Note: the PDK is modified. The flow below ran on IHP SG13G2 with a modified .lib file, in which the cells' delays, pin capacitances and power were randomly rescaled. The results are therefore not those of the original IHP SG13G2. The other PDK files (.lef, .gds, wire RC) are unchanged.

$ cat src/rtl/key_pad_emulator.sv
// key_pad_emulator: emulates a 4x3 key pad that presses a handshaked key code for a hold time, then releases it for a gap.
// Ports:
//   i_clk, i_rst_n        clock (rising edge) and asynchronous active-low reset
//   i_key, i_valid        key code 0-9, 10 = *, 11 = #; codes 12-15 are rejected with o_err
//   o_ready               idle and able to accept a code
//   o_err                 one-cycle pulse when an invalid code is offered while idle
//   i_col                 active-low column drive from the scanner (C1 = bit 2, C2 = bit 1, C3 = bit 0)
//   o_row                 registered active-low row return (R1 = bit 3 ... R4 = bit 0)
//   o_busy                high while pressing or releasing
//   o_done                one-cycle pulse on the last release cycle
// Optional macro KEY_PAD_BOUNCE_EN adds contact bounce at the start of press and release.
module key_pad_emulator #(
    parameter int CNT_W         = 18,
    parameter int HOLD_CYCLES   = 200000,
    parameter int GAP_CYCLES    = 200000,
    parameter int BOUNCE_CYCLES = 64
) (
    input  logic       i_clk,
    input  logic       i_rst_n,
    input  logic [3:0] i_key,
    input  logic       i_valid,
    output logic       o_ready,
    output logic       o_err,
    input  logic [2:0] i_col,
    output logic [3:0] o_row,
    output logic       o_busy,
    output logic       o_done
);
    typedef enum logic [1:0] {IDLE, PRESS, RELEASE} state_t;

    state_t           state_q, state_d;
    logic [CNT_W-1:0] cnt_q, cnt_d;
    logic [3:0]       key_q, key_d;
    logic [3:0]       row_q, row_d;
    logic [2:0]       col_mask;
    logic [3:0]       row_pat;
    logic             hold_end, gap_end, contact;

    // Column mask marks the key's column bit; row_pat is the active-low row it shorts to.
    always_comb begin
        col_mask = 3'b000;
        row_pat  = 4'b1111;
        case (key_q)
            4'd1:  {col_mask, row_pat} = {3'b100, 4'b0111};
            4'd2:  {col_mask, row_pat} = {3'b010, 4'b0111};
            4'd3:  {col_mask, row_pat} = {3'b001, 4'b0111};
            4'd4:  {col_mask, row_pat} = {3'b100, 4'b1011};
            4'd5:  {col_mask, row_pat} = {3'b010, 4'b1011};
            4'd6:  {col_mask, row_pat} = {3'b001, 4'b1011};
            4'd7:  {col_mask, row_pat} = {3'b100, 4'b1101};
            4'd8:  {col_mask, row_pat} = {3'b010, 4'b1101};
            4'd9:  {col_mask, row_pat} = {3'b001, 4'b1101};
            4'd10: {col_mask, row_pat} = {3'b100, 4'b1110};
            4'd0:  {col_mask, row_pat} = {3'b010, 4'b1110};
            4'd11: {col_mask, row_pat} = {3'b001, 4'b1110};
            default: {col_mask, row_pat} = {3'b000, 4'b1111};
        endcase
    end

    assign hold_end = cnt_q == CNT_W'(HOLD_CYCLES - 1);
    assign gap_end  = cnt_q == CNT_W'(GAP_CYCLES - 1);

`ifdef KEY_PAD_BOUNCE_EN
    // Contact chatters with a period of 8 cycles while cnt is inside the bounce window.
    assign contact = (state_q == PRESS && (cnt_q >= CNT_W'(BOUNCE_CYCLES) || !cnt_q[2])) ||
                     (state_q == RELEASE && cnt_q < CNT_W'(BOUNCE_CYCLES) && cnt_q[2]);
`else
    // BOUNCE_CYCLES is only meaningful with bounce enabled; the term is always true here.
    assign contact = state_q == PRESS && BOUNCE_CYCLES >= 0;
`endif

    always_comb begin
        state_d = state_q;
        cnt_d   = cnt_q;
        key_d   = key_q;
        case (state_q)
            IDLE: if (i_valid && i_key <= 4'd11) begin
                state_d = PRESS;
                cnt_d   = '0;
                key_d   = i_key;
            end
            PRESS: begin
                state_d = hold_end ? RELEASE : PRESS;
                cnt_d   = hold_end ? '0 : cnt_q + CNT_W'(1);
            end
            RELEASE: begin
                state_d = gap_end ? IDLE : RELEASE;
                cnt_d   = gap_end ? '0 : cnt_q + CNT_W'(1);
            end
            default: begin
                state_d = IDLE;
                cnt_d   = '0;
            end
        endcase
        // Other column bits are ignored so several low columns still return the row.
        row_d = (contact && (i_col & col_mask) == 3'b000) ? row_pat : 4'b1111;
    end

    always_ff @(posedge i_clk or negedge i_rst_n) begin
        if (!i_rst_n) begin
            state_q <= IDLE;
            cnt_q   <= '0;
            key_q   <= 4'hF;
            row_q   <= 4'b1111;
        end else begin
            state_q <= state_d;
            cnt_q   <= cnt_d;
            key_q   <= key_d;
            row_q   <= row_d;
        end
    end

    assign o_row   = row_q;
    assign o_ready = state_q == IDLE;
    assign o_busy  = state_q != IDLE;
    assign o_err   = state_q == IDLE && i_valid && i_key > 4'd11;
    assign o_done  = state_q == RELEASE && gap_end;
endmodule
$ cat config.mk
export PLATFORM = ihp-sg13g2
export DESIGN_NAME = key_pad_emulator
export DESIGN_NICKNAME = d
export VERILOG_FILES = /design/src/rtl/key_pad_emulator.sv
export SDC_FILE = /design/constraint.sdc
export NUM_CORES = 1
export LEC_CHECK = 0
export ABC_AREA = 0
export CAP_MARGIN = 30
export CORE_UTILIZATION = 36
export CTS_BUF_LIST = sg13g2_buf_4 sg13g2_buf_8
export DETAILED_ROUTE_END_ITERATION = 8
export DONT_BUFFER_PORTS = 1
export LIB_FILES = /design/modified/sg13g2_stdcell_typ_1p20V_25C.lib
export PLACE_DENSITY_LB_ADDON = 0.15
export RECOVER_POWER = 50
export SETUP_SLACK_MARGIN = 0.5
export SYNTH_ARGS = -nofsm -noshare
export SYNTH_HDL_FRONTEND = slang
export SYNTH_SLANG_ARGS = --single-unit
$ cat constraint.sdc
create_clock -name i_clk -period 3.2 [get_ports i_clk]
set_input_delay 0 -clock i_clk [delete_from_list [all_inputs] [get_ports i_clk]]
set_output_delay 0 -clock i_clk [all_outputs]
set_load 0.01 [all_outputs]
$ cat ihp-sg13g2_excerpts/config.mk
# From ihp-sg13g2/config.mk (excerpt)
# A value set with ?= is a default, which the design's own settings replace.
export DONT_USE_CELLS += \
sg13g2_lgcp_1 \
sg13g2_sighold \
sg13g2_slgcp_1 \
sg13g2_dfrbp_2
export CORE_MARGIN ?= 17.5
export PLACE_DENSITY ?= 0.65
export MIN_ROUTING_LAYER    ?= Metal2
export MAX_ROUTING_LAYER    ?= Metal5
$ cat ihp-sg13g2_excerpts/tech.lef
# From ihp-sg13g2/lef/sg13g2_tech.lef (excerpt)
LAYER Metal1
  TYPE ROUTING ;
  DIRECTION HORIZONTAL ;
  PITCH 0.42 ;
  WIDTH 0.16 ;
END Metal1
LAYER Metal2
  TYPE ROUTING ;
  DIRECTION VERTICAL ;
  PITCH 0.48 ;
  WIDTH 0.20 ;
END Metal2
LAYER Metal3
  TYPE ROUTING ;
  DIRECTION HORIZONTAL ;
  PITCH 0.42 ;
  WIDTH 0.20 ;
END Metal3
LAYER Metal4
  TYPE ROUTING ;
  DIRECTION VERTICAL ;
  PITCH 0.48 ;
  WIDTH 0.20 ;
END Metal4
LAYER Metal5
  TYPE ROUTING ;
  DIRECTION HORIZONTAL ;
  PITCH 0.42 ;
  WIDTH 0.20 ;
END Metal5
# From ihp-sg13g2/lef/sg13g2_stdcell.lef (excerpt)
SITE CoreSite
  CLASS CORE ;
  SIZE 0.48 BY 3.78 ;
END CoreSite
$ cat ihp-sg13g2_excerpts/setRC.tcl
# From ihp-sg13g2/setRC.tcl (excerpt)
# kohm/um and pF/um, for estimates until the routed wires are extracted.
set_layer_rc -layer Metal2 -resistance 2.53519E-03 -capacitance 1.69121E-04
set_layer_rc -layer Metal3 -resistance 1.54329E-03 -capacitance 1.82832E-04
set_layer_rc -layer Metal4 -resistance 6.31424E-04 -capacitance 1.66454E-04
set_layer_rc -layer Metal5 -resistance 6.84051E-04 -capacitance 8.57431E-05
set_wire_rc -signal -resistance 2.07259E-03 -capacitance 1.73072E-04
set_wire_rc -clock -resistance 2.48603E-03 -capacitance 1.44812E-04
$ cat ihp-sg13g2_excerpts/modified/cells.lib
/* modified .lib: these are not the original PDK's values */
/* Excerpt of the modified library that the flow read. Cells: for some kinds of gate, the type with
   the most instances after synthesis. Some cells of the worst setup path after layout are included.
   Delay tables are given for some arcs of that path, cut to the rows and columns near its slews and
   loads. Of an arc's conditions, only those that set its delay on the path are kept. Further tables
   are examples, with their first few index points only. Everything else is left out. */
/* /design/modified/sg13g2_stdcell_typ_1p20V_25C.lib (modified) */
library (sg13g2_stdcell_typ_1p20V_25C) {
  delay_model : table_lookup;
  capacitive_load_unit (1,pf);
  leakage_power_unit : "1pW";
  time_unit : "1ns";
  voltage_unit : "1V";
  nom_voltage : 1.2;
  power_lut_template (POWER_7x7ds1) {
    variable_1 : input_transition_time;
    variable_2 : total_output_net_capacitance;
  }
  lu_table_template (TIMING_DELAY_7x7ds1) {
    variable_1 : input_net_transition;
    variable_2 : total_output_net_capacitance;
  }
  power_lut_template (passive_POWER_7x1ds1) {
    variable_1 : input_transition_time;
  }
  cell (sg13g2_a21oi_1) {
    area : 9.072;
    cell_leakage_power : 64.1071;
    pin (Y) {
      direction : "output";
      function : "!((A1*A2)+B1)";
    }
    pin (A1) {
      direction : "input";
      capacitance : 0.00334545;
      rise_capacitance : 0.00331437;
      fall_capacitance : 0.00337653;
    }
    pin (A2) {
      direction : "input";
      capacitance : 0.00338493;
      rise_capacitance : 0.00343636;
      fall_capacitance : 0.00333351;
    }
    pin (B1) {
      direction : "input";
      capacitance : 0.0031949;
      rise_capacitance : 0.00327317;
      fall_capacitance : 0.00311665;
    }
  }
  cell (sg13g2_a22oi_1) {
    area : 10.8486;
    pin (Y) {
      direction : "output";
      function : "!((A1*A2)+(B1*B2))";
      timing () {
        related_pin : "B1";
        timing_sense : negative_unate;
        timing_type : combinational;
        when : "(A1 * !A2)";
        cell_rise (TIMING_DELAY_7x7ds1) {
          index_1 ("0.0186, 0.0966");
          index_2 ("0.001, 0.0234");
          values ( \
            "0.0724055, 0.240392", \
            "0.111244, 0.286038" \
          );
        }
      }
    }
    pin (A1) {
      direction : "input";
      capacitance : 0.00344501;
      rise_capacitance : 0.00341943;
      fall_capacitance : 0.00347058;
    }
    pin (A2) {
      direction : "input";
      capacitance : 0.00343622;
      rise_capacitance : 0.00349324;
      fall_capacitance : 0.00337921;
    }
    pin (B1) {
      direction : "input";
      capacitance : 0.00337204;
      rise_capacitance : 0.00352431;
      fall_capacitance : 0.00321978;
    }
    pin (B2) {
      direction : "input";
      capacitance : 0.00334708;
      rise_capacitance : 0.00341746;
      fall_capacitance : 0.00327672;
    }
  }
  cell (sg13g2_and4_1) {
    area : 14.5152;
    cell_leakage_power : 74.4354;
    pin (X) {
      direction : "output";
      function : "(A*B*C*D)";
      timing () {
        related_pin : "A";
        timing_sense : positive_unate;
        timing_type : combinational;
        cell_rise (TIMING_DELAY_7x7ds1) {
          index_1 ("0.0186, 0.0966, 0.174");
          index_2 ("0.001, 0.0234, 0.039");
          values ( \
            "0.0921642, 0.159286, 0.196197", \
            "0.116527, 0.184205, 0.221049", \
            "0.136424, 0.204845, 0.241935" \
          );
        }
      }
    }
    pin (A) {
      direction : "input";
      capacitance : 0.00279633;
      rise_capacitance : 0.00278055;
      fall_capacitance : 0.00281211;
    }
    pin (B) {
      direction : "input";
      capacitance : 0.00294503;
      rise_capacitance : 0.00298571;
      fall_capacitance : 0.00290435;
    }
    pin (C) {
      direction : "input";
      capacitance : 0.0029396;
      rise_capacitance : 0.00299126;
      fall_capacitance : 0.00288794;
    }
    pin (D) {
      direction : "input";
      capacitance : 0.002949;
      rise_capacitance : 0.0030118;
      fall_capacitance : 0.00288619;
    }
  }
  cell (sg13g2_buf_1) {
    area : 7.2576;
    cell_leakage_power : 91.5631;
    pin (X) {
      direction : "output";
      function : "A";
      timing () {
        related_pin : "A";
        timing_sense : positive_unate;
        timing_type : combinational;
        cell_fall (TIMING_DELAY_7x7ds1) {
          index_1 ("0.0966, 0.174, 0.3294");
          index_2 ("0.001, 0.0234, 0.039");
          values ( \
            "0.0632562, 0.105181, 0.131043", \
            "0.0780115, 0.120963, 0.146906", \
            "0.0982165, 0.143996, 0.169868" \
          );
        }
      }
    }
    pin (A) {
      direction : "input";
      capacitance : 0.00239919;
      rise_capacitance : 0.00243029;
      fall_capacitance : 0.00236809;
    }
  }
  cell (sg13g2_dfrbpq_1) {
    area : 48.9888;
    cell_leakage_power : 449.254;
    pin (Q) {
      direction : "output";
      function : "IQ";
      timing () {
        related_pin : "CLK";
        timing_sense : non_unate;
        timing_type : rising_edge;
        cell_rise (TIMING_DELAY_7x7ds1) {
          index_1 ("0.0186, 0.0966");
          index_2 ("0.001, 0.0234, 0.039");
          values ( \
            "0.143807, 0.203832, 0.243682", \
            "0.178372, 0.238926, 0.278883" \
          );
        }
      }
    }
    pin (CLK) {
      direction : "input";
      capacitance : 0.00365598;
      rise_capacitance : 0.00391954;
      fall_capacitance : 0.00334848;
      internal_power () {
        rise_power (passive_POWER_7x1ds1) {
          index_1 ("0.0186, 0.0966");
          values ( \
            "0.0135876, 0.0131124" \
          );
        }
      }
    }
    pin (D) {
      direction : "input";
      capacitance : 0.0018739;
      rise_capacitance : 0.00186058;
      fall_capacitance : 0.00188723;
    }
    pin (RESET_B) {
      direction : "input";
      capacitance : 0.00671439;
      rise_capacitance : 0.0067275;
      fall_capacitance : 0.00670346;
    }
    ff (IQ,IQN) {
      clear : "RESET_B'";
      clocked_on : "CLK";
      next_state : "D";
    }
  }
  cell (sg13g2_inv_1) {
    area : 5.4432;
    cell_leakage_power : 32.1316;
    pin (Y) {
      direction : "output";
      function : "!(A)";
      timing () {
        related_pin : "A";
        timing_sense : negative_unate;
        timing_type : combinational;
        cell_rise (TIMING_DELAY_7x7ds1) {
          index_1 ("0.0186, 0.0966, 0.174");
          index_2 ("0.001, 0.0234, 0.039");
          values ( \
            "0.0168631, 0.0696155, 0.105072", \
            "0.0326634, 0.104451, 0.14132", \
            "0.0405566, 0.132045, 0.173214" \
          );
        }
      }
    }
    pin (A) {
      direction : "input";
      capacitance : 0.00318287;
      rise_capacitance : 0.00324031;
      fall_capacitance : 0.00312544;
    }
  }
  cell (sg13g2_mux2_1) {
    area : 18.144;
    cell_leakage_power : 140.413;
    pin (X) {
      direction : "output";
      function : "(!S*A0)+(S*A1)";
      timing () {
        related_pin : "A0";
        timing_sense : positive_unate;
        timing_type : combinational;
        cell_rise (TIMING_DELAY_7x7ds1) {
          index_1 ("0.0186, 0.0966, 0.174");
          index_2 ("0.001, 0.0234, 0.039");
          values ( \
            "0.0567666, 0.107509, 0.139404", \
            "0.0822841, 0.133266, 0.16523", \
            "0.0996486, 0.151272, 0.183339" \
          );
        }
      }
    }
    pin (A0) {
      direction : "input";
      capacitance : 0.00316983;
      rise_capacitance : 0.00321823;
      fall_capacitance : 0.00312141;
    }
    pin (A1) {
      direction : "input";
      capacitance : 0.00328846;
      rise_capacitance : 0.00333667;
      fall_capacitance : 0.00324024;
    }
    pin (S) {
      direction : "input";
      capacitance : 0.00575735;
      rise_capacitance : 0.00581011;
      fall_capacitance : 0.00570459;
    }
  }
  cell (sg13g2_nand2_1) {
    area : 7.2576;
    cell_leakage_power : 74.746;
    pin (Y) {
      direction : "output";
      function : "!(A*B)";
      internal_power () {
        related_pin : "B";
        rise_power (POWER_7x7ds1) {
          index_1 ("0.0186, 0.0966, 0.174");
          index_2 ("0.001, 0.0234");
          values ( \
            "0.0028005, 0.00301232", \
            "0.00258148, 0.00281688", \
            "0.00274851, 0.00272835" \
          );
        }
      }
    }
    pin (A) {
      direction : "input";
      capacitance : 0.0034054;
      rise_capacitance : 0.00345462;
      fall_capacitance : 0.00335618;
    }
    pin (B) {
      direction : "input";
      capacitance : 0.00351418;
      rise_capacitance : 0.00365332;
      fall_capacitance : 0.00337504;
    }
  }
  cell (sg13g2_nand4_1) {
    area : 10.8864;
    pin (Y) {
      direction : "output";
      function : "!(A*B*C*D)";
      timing () {
        related_pin : "B";
        timing_sense : negative_unate;
        timing_type : combinational;
        cell_fall (TIMING_DELAY_7x7ds1) {
          index_1 ("0.0186, 0.0966, 0.174, 0.3294");
          index_2 ("0.001, 0.0234, 0.039");
          values ( \
            "0.0619642, 0.216802, 0.323233", \
            "0.0844809, 0.244666, 0.351618", \
            "0.100516, 0.271088, 0.378827", \
            "0.123686, 0.31914, 0.431376" \
          );
        }
      }
    }
    pin (A) {
      direction : "input";
      capacitance : 0.00338782;
      rise_capacitance : 0.00342491;
      fall_capacitance : 0.0033507;
    }
    pin (B) {
      direction : "input";
      capacitance : 0.0035522;
      rise_capacitance : 0.00366624;
      fall_capacitance : 0.00343815;
    }
    pin (C) {
      direction : "input";
      capacitance : 0.0035743;
      rise_capacitance : 0.00370334;
      fall_capacitance : 0.00344527;
    }
    pin (D) {
      direction : "input";
      capacitance : 0.00353922;
      rise_capacitance : 0.0036831;
      fall_capacitance : 0.00339536;
    }
  }
  cell (sg13g2_nor2_1) {
    area : 7.2576;
    cell_leakage_power : 56.388;
    pin (Y) {
      direction : "output";
      function : "!(A+B)";
    }
    pin (A) {
      direction : "input";
      capacitance : 0.003588;
      rise_capacitance : 0.00355437;
      fall_capacitance : 0.00362163;
    }
    pin (B) {
      direction : "input";
      capacitance : 0.00344449;
      rise_capacitance : 0.00353147;
      fall_capacitance : 0.0033575;
    }
  }
  cell (sg13g2_nor3_1) {
    area : 9.072;
    pin (Y) {
      direction : "output";
      function : "!(A+B+C)";
      timing () {
        related_pin : "A";
        timing_sense : negative_unate;
        timing_type : combinational;
        cell_rise (TIMING_DELAY_7x7ds1) {
          index_1 ("0.174, 0.3294");
          index_2 ("0.001, 0.0234, 0.039");
          values ( \
            "0.111977, 0.308449, 0.438772", \
            "0.131698, 0.345819, 0.47838" \
          );
        }
      }
    }
    pin (A) {
      direction : "input";
      capacitance : 0.00355296;
      rise_capacitance : 0.00350475;
      fall_capacitance : 0.00360115;
    }
    pin (B) {
      direction : "input";
      capacitance : 0.00356627;
      rise_capacitance : 0.00355493;
      fall_capacitance : 0.00357762;
    }
    pin (C) {
      direction : "input";
      capacitance : 0.00342054;
      rise_capacitance : 0.00351189;
      fall_capacitance : 0.00332918;
    }
  }
  cell (sg13g2_o21ai_1) {
    area : 9.072;
    cell_leakage_power : 74.7176;
    pin (Y) {
      direction : "output";
      function : "!((A1+A2)*B1)";
      timing () {
        related_pin : "B1";
        timing_sense : negative_unate;
        timing_type : combinational;
        when : "(!A1 * A2)";
        cell_fall (TIMING_DELAY_7x7ds1) {
          index_1 ("0.0186, 0.0966, 0.174, 0.3294");
          index_2 ("0.001, 0.0234");
          values ( \
            "0.034807, 0.14298", \
            "0.0585033, 0.187992", \
            "0.0710864, 0.22647", \
            "0.0871855, 0.285805" \
          );
        }
      }
      internal_power () {
        related_pin : "B1";
        rise_power (POWER_7x7ds1) {
          index_1 ("0.0186, 0.0966");
          index_2 ("0.001, 0.0234");
          values ( \
            "0.00205411, 0.00267701", \
            "0.00186809, 0.00239073" \
          );
        }
      }
    }
    pin (A1) {
      direction : "input";
      capacitance : 0.00495618;
      rise_capacitance : 0.00509234;
      fall_capacitance : 0.00482001;
    }
    pin (A2) {
      direction : "input";
      capacitance : 0.00491068;
      rise_capacitance : 0.00518548;
      fall_capacitance : 0.00463588;
    }
    pin (B1) {
      direction : "input";
      capacitance : 0.00471816;
      rise_capacitance : 0.00485044;
      fall_capacitance : 0.00458587;
    }
  }
  cell (sg13g2_or2_1) {
    area : 9.072;
    cell_leakage_power : 60.8944;
    pin (X) {
      direction : "output";
      function : "(A+B)";
      timing () {
        related_pin : "A";
        timing_sense : positive_unate;
        timing_type : combinational;
        cell_rise (TIMING_DELAY_7x7ds1) {
          index_1 ("0.0186, 0.0966");
          index_2 ("0.001, 0.0234");
          values ( \
            "0.0698947, 0.151703", \
            "0.115978, 0.198435" \
          );
        }
      }
    }
    pin (A) {
      direction : "input";
      capacitance : 0.00261688;
      rise_capacitance : 0.00260686;
      fall_capacitance : 0.00262688;
    }
    pin (B) {
      direction : "input";
      capacitance : 0.00243495;
      rise_capacitance : 0.0024899;
      fall_capacitance : 0.00237999;
    }
  }
  cell (sg13g2_xnor2_1) {
    area : 14.5152;
    cell_leakage_power : 171.395;
    pin (Y) {
      direction : "output";
      function : "!(A^B)";
      timing () {
        related_pin : "A";
        timing_sense : non_unate;
        timing_type : combinational;
        cell_rise (TIMING_DELAY_7x7ds1) {
          index_1 ("0.0186, 0.0966");
          index_2 ("0.001, 0.0234");
          values ( \
            "0.0451488, 0.154724", \
            "0.0680084, 0.181424" \
          );
        }
      }
    }
    pin (A) {
      direction : "input";
      capacitance : 0.00646506;
      rise_capacitance : 0.00650323;
      fall_capacitance : 0.00642689;
    }
    pin (B) {
      direction : "input";
      capacitance : 0.00585156;
      rise_capacitance : 0.00587605;
      fall_capacitance : 0.00582706;
    }
  }
}
The following results are with the modified .lib, not the original.
# The excerpt's cells in the synthesized netlist

Instances and area:

| cell             | count | area of all instances (um^2) |
|---|---|---|
| dfrbpq_1         | 28    | 1,371.7 |
| o21ai_1          | 26    | 235.9 |
| nand2_1          | 19    | 137.9 |
| inv_1            | 15    | 81.6 |
| buf_1            | 11    | 79.8 |
| nand4_1          | 10    | 108.9 |
| a21oi_1          | 9     | 81.6 |
| nor2_1           | 9     | 65.3 |
| nor3_1           | 8     | 72.6 |
| a22oi_1          | 6     | 65.1 |
| and4_1           | 4     | 58.1 |
| or2_1            | 4     | 36.3 |
| mux2_1           | 2     | 36.3 |
| xnor2_1          | 1     | 14.5 |
| other types (13) | 40    | 431.8 |
| all cells        | 192   | 2,877.4 |

# Cell delays on the worst setup path of the routed design

With extracted wires. A load is pins plus wire; the timer also models wire resistance, so a delay can differ from the table's value at that load.

Path kind: reg2reg
Clock arrival at the launching flip-flop: 0.1426 ns

Arcs:

| cell     | timing arc | transitions  | input wire delay (ns) | input transition (ns) | fanout | load (pF) | cell delay (ns) |
|---|---|---|---|---|---|---|---|
| dfrbpq_1 | CLK to Q   | rise to rise | 0.0000                | 0.0392                | 6      | 0.0286    | 0.2263 |
| nand4_1  | B to Y     | rise to fall | 0.0002                | 0.1120                | 6      | 0.0318    | 0.3071 |
| nor3_1   | A to Y     | fall to rise | 0.0005                | 0.3207                | 3      | 0.0145    | 0.2594 |
| nand4_1  | C to Y     | rise to fall | 0.0001                | 0.2180                | 4      | 0.0191    | 0.2512 |
| buf_1    | A to X     | fall to fall | 0.0001                | 0.2148                | 6      | 0.0322    | 0.1413 |
| a22oi_1  | B1 to Y    | fall to rise | 0.0003                | 0.0792                | 1      | 0.0082    | 0.1580 |
| o21ai_1  | B1 to Y    | rise to fall | 0.0001                | 0.1402                | 1      | 0.0030    | 0.0786 |

Data arrival time: 1.5658 ns
Data required time: 3.2354 ns
Path slack: 1.6695 ns

The following results are with the modified .lib, not the original.
==> impl_metrics.ini <==
[finish]
antenna_cells = 0
n_fill_cell = 492
area_growth_pct = 6.94
layout.nets = 219
drive_above_1_share_pct = 3.38

[floorplanning]
dieHeight_um = 124
initial_core_util_pct = 37.3
dieArea_sq_um = 15500
core_area_sq_um = 7720
die_w_um = 124
io_pins = 18
row_count = 23
tap_cells = 0

[clocking]
cts_tree = done
cts_resized = 0
root_buffer = buf_4
cts_buffers = 5
clkSinkCount = 28
cts.clk_slew.worst_paths_ps = 40
htreeDepth = 2
clockBufferDepth = 2
clock_latency_ps = 150

[worst_setup_path]
critPathMaxFanout = 6
crit_chain = nand4_1 -> nor3_1 -> nand4_1 -> buf_1 -> a22oi_1 -> o21ai_1
critPathRequiredTime_ps = 3240
crit_type = register to register
crit_slowest_cell = nand4_1
worstPathArrival_ps = 1570
endpoint_kind = register
crit_start = cnt_q[1]$_DFFE_PN0P_
crit_path_frequent_cell = nand4_1
slowest_delay_ps = 310
start_kind = register
reg2reg_from = cnt_q[1]$_DFFE_PN0P_

[run]
cap_violations = 0

[pwr]
p_total_uw = 734
ir_worst_vdd_v = 0.00277
p_per_area_nw_per_um2 = 239
leakage_uw = 0.223

[grt]
antenna_found_initial = 0
grt_max_degree = 29
grt_pass1_wl_um = 8010
overflow = 0
grt_pass1_vias = 1350
grtUsageTotal_pct = 4.51

[sta]
layout_min_cycle_time_ps = 1530
finalClockSkew_ps = 5.55
relSlewSlack_pct = 86.0
setup_viol = 0
post-route-period-util_pct = 47.8
fmax_mhz = 653
hold_violations = 0
finalWorstSetupSlack_ps = 1670
maxSlewViolCount = 0
rsz0062_at_grt = no
drv_fanout = 0
fin_setup_tns_ps = 0
tightest_slew_ps = 352

[route]
via_count = 1426
wirelength_um = 5060
metal4_wirelength_um = 213
vias_per_cell = 6.89
drc = 0
wire_per_inst_um = 24.4
postRouteAntennaNets = 0
metal2_length_um = 2670
drt-initial-drc-count = 109
dr.pass1.iters = 4
metal3_length_um = 2180

[synthesis]
synth_top_area_share_pct = 47.7
ys_types = 27
seq_area_frac_synth_pct = 47.7
ys_ff_latch = 28
syn_area_sq_um = 2880
synthCells = 192
syn_area_per_cell_sq_um = 15.0
yosys.area.top_type = dfrbpq_1
ys_top_cells_by_area = dfrbpq_1 48%, o21ai_1 8.2%, nand2_1 4.8%
yosys_warnings = 1
synth_fp_nets = 202

[status]
status = completed

[placed_design]
hpwl_um = 3620
dp_slack_ps = 1670
portBuffers = 0
place_congestion = 0.446

[min_path]
holdCritPathClass = primary input to register
hp-start = i_key[2]
[what timing repair did]
action | CTS | global route
hold buffers | 6 | 0
setup buffers | 0 | 0
hold endpoints to repair | 33 | 0
[sequential cells by signal (all words and copies together) (netlist names)]
register / cells
cnt_q: 18
key_q: 4
o_row: 4
state_q: 2
[per-stage QoR]
step | util, % | cells | instance area [sq um] | hold slack [ps]
5_1_grt | 39.9 | 207 | 3080 | 70.3
2_1_floorplan | - | 192 | 2880 | 62.8
4_1_cts | 39.4 | 202 | 3040 | 62.3
3_3_place_gp | 37.2 | 191 | 2870 | 74.5
6_report | 39.9 | 207 | 3080 | 64.0
3_5_place_dp | 37.2 | 191 | 2870 | 74.8
[critical path: cells and delay by family, from the launching register on]
kind            cells  cell delay (ps)
compound gates      2              240
buf+inv             1              140
flops               1              230
simple gates        3              820
[Yosys cell counts]
cell type	instances
a21o_1	4
a21oi_1	9
a21oi_2	1
a221oi_1	1
a22oi_1	6
and2_1	2
and3_1	2
and4_1	4
buf_1	11
dfrbpq_1	28
inv_1	15
mux2_1	2
nand2_1	19
nand2b_1	1
nand3_1	13
nand3b_1	1
nand4_1	10
nor2_1	9
nor2b_1	7
nor3_1	8
nor4_1	5
nor4_2	1
o21ai_1	26
or2_1	4
or4_1	1
xnor2_1	1
xor2_1	1
[final timing paths]
path,slack [ps],to,cells after the start
worst max-delay path,1670,cnt_q[11]$_DFFE_PN0P_,6
worst min-delay path,60,state_q[0]$_DFFE_PN0P_,3
worst max register to register,1670,cnt_q[11]$_DFFE_PN0P_,6
worst min register to register,300,key_q[0]$_DFFE_PN1P_,2
max in group asynchronous,2620,cnt_q[7]$_DFFE_PN0P_,3
min in group asynchronous,480,cnt_q[9]$_DFFE_PN0P_,3
[layout by cell type, fill, tap and decap left out]
cell type / netlist / layout
o21ai_1: 26 / 26
nor2_1: 9 / 9
or2_1: 4 / 4
nand3_1: 13 / 13
buf_1: 11 / 15
a22oi_1: 6 / 6
inv_1: 15 / 15
a221oi_1: 1 / 1
a21oi_1: 9 / 9
dlygate4sd3_1: 0 / 6
nor4_1: 5 / 5
nor3_1: 8 / 8
xnor2_1: 1 / 1
nand2b_1: 1 / 1
and3_1: 2 / 2
a21o_1: 4 / 4
nor4_2: 1 / 1
and2_1: 2 / 2
xor2_1: 1 / 1
nand2_1: 19 / 19
nand4_1: 10 / 10
dfrbpq_1: 28 / 28
mux2_1: 2 / 2
buf_4: 0 / 5
or4_1: 1 / 1
nor2b_1: 7 / 7
a21oi_2: 1 / 1
and4_1: 4 / 4
nand3b_1: 1 / 1
[area by class of cell]
type,count,area (sq um),share of cell area [%]
timing repair buffer,21,207,6.72
multi-input combinational,138,1340,43.7
sequential,28,1370,44.6
clock buffer,5,72.6,2.36
inverter,15,81.6,2.65
[cell families after synthesis]
kind of cell / count (synthesis) / share of synthesized area [%]
AOI/OAI and AO/OA: 47 / 16.1
xor gates and xnor gates: 2 / 1.01
buffers and inverters: 26 / 5.61
DFF: 28 / 47.7
muxes: 2 / 1.26
and+or+nand+nor: 87 / 28.4
[layer usage]
metal	global-route usage, %	share of wire (%)	vias to the layer above
Metal5	0	0	-
Metal2	11.3	53	648
Metal4	0.274	4.2	0
Metal3	7.02	43	41
Metal1	-	-	737
[report_power, final]
part	internal, uW	switching [uW]
combinational	7.32	7.43
clock	85.2	82.3
sequential	552	0
total	644	89.8
Note: power is estimated with default switching activity, not from simulation.
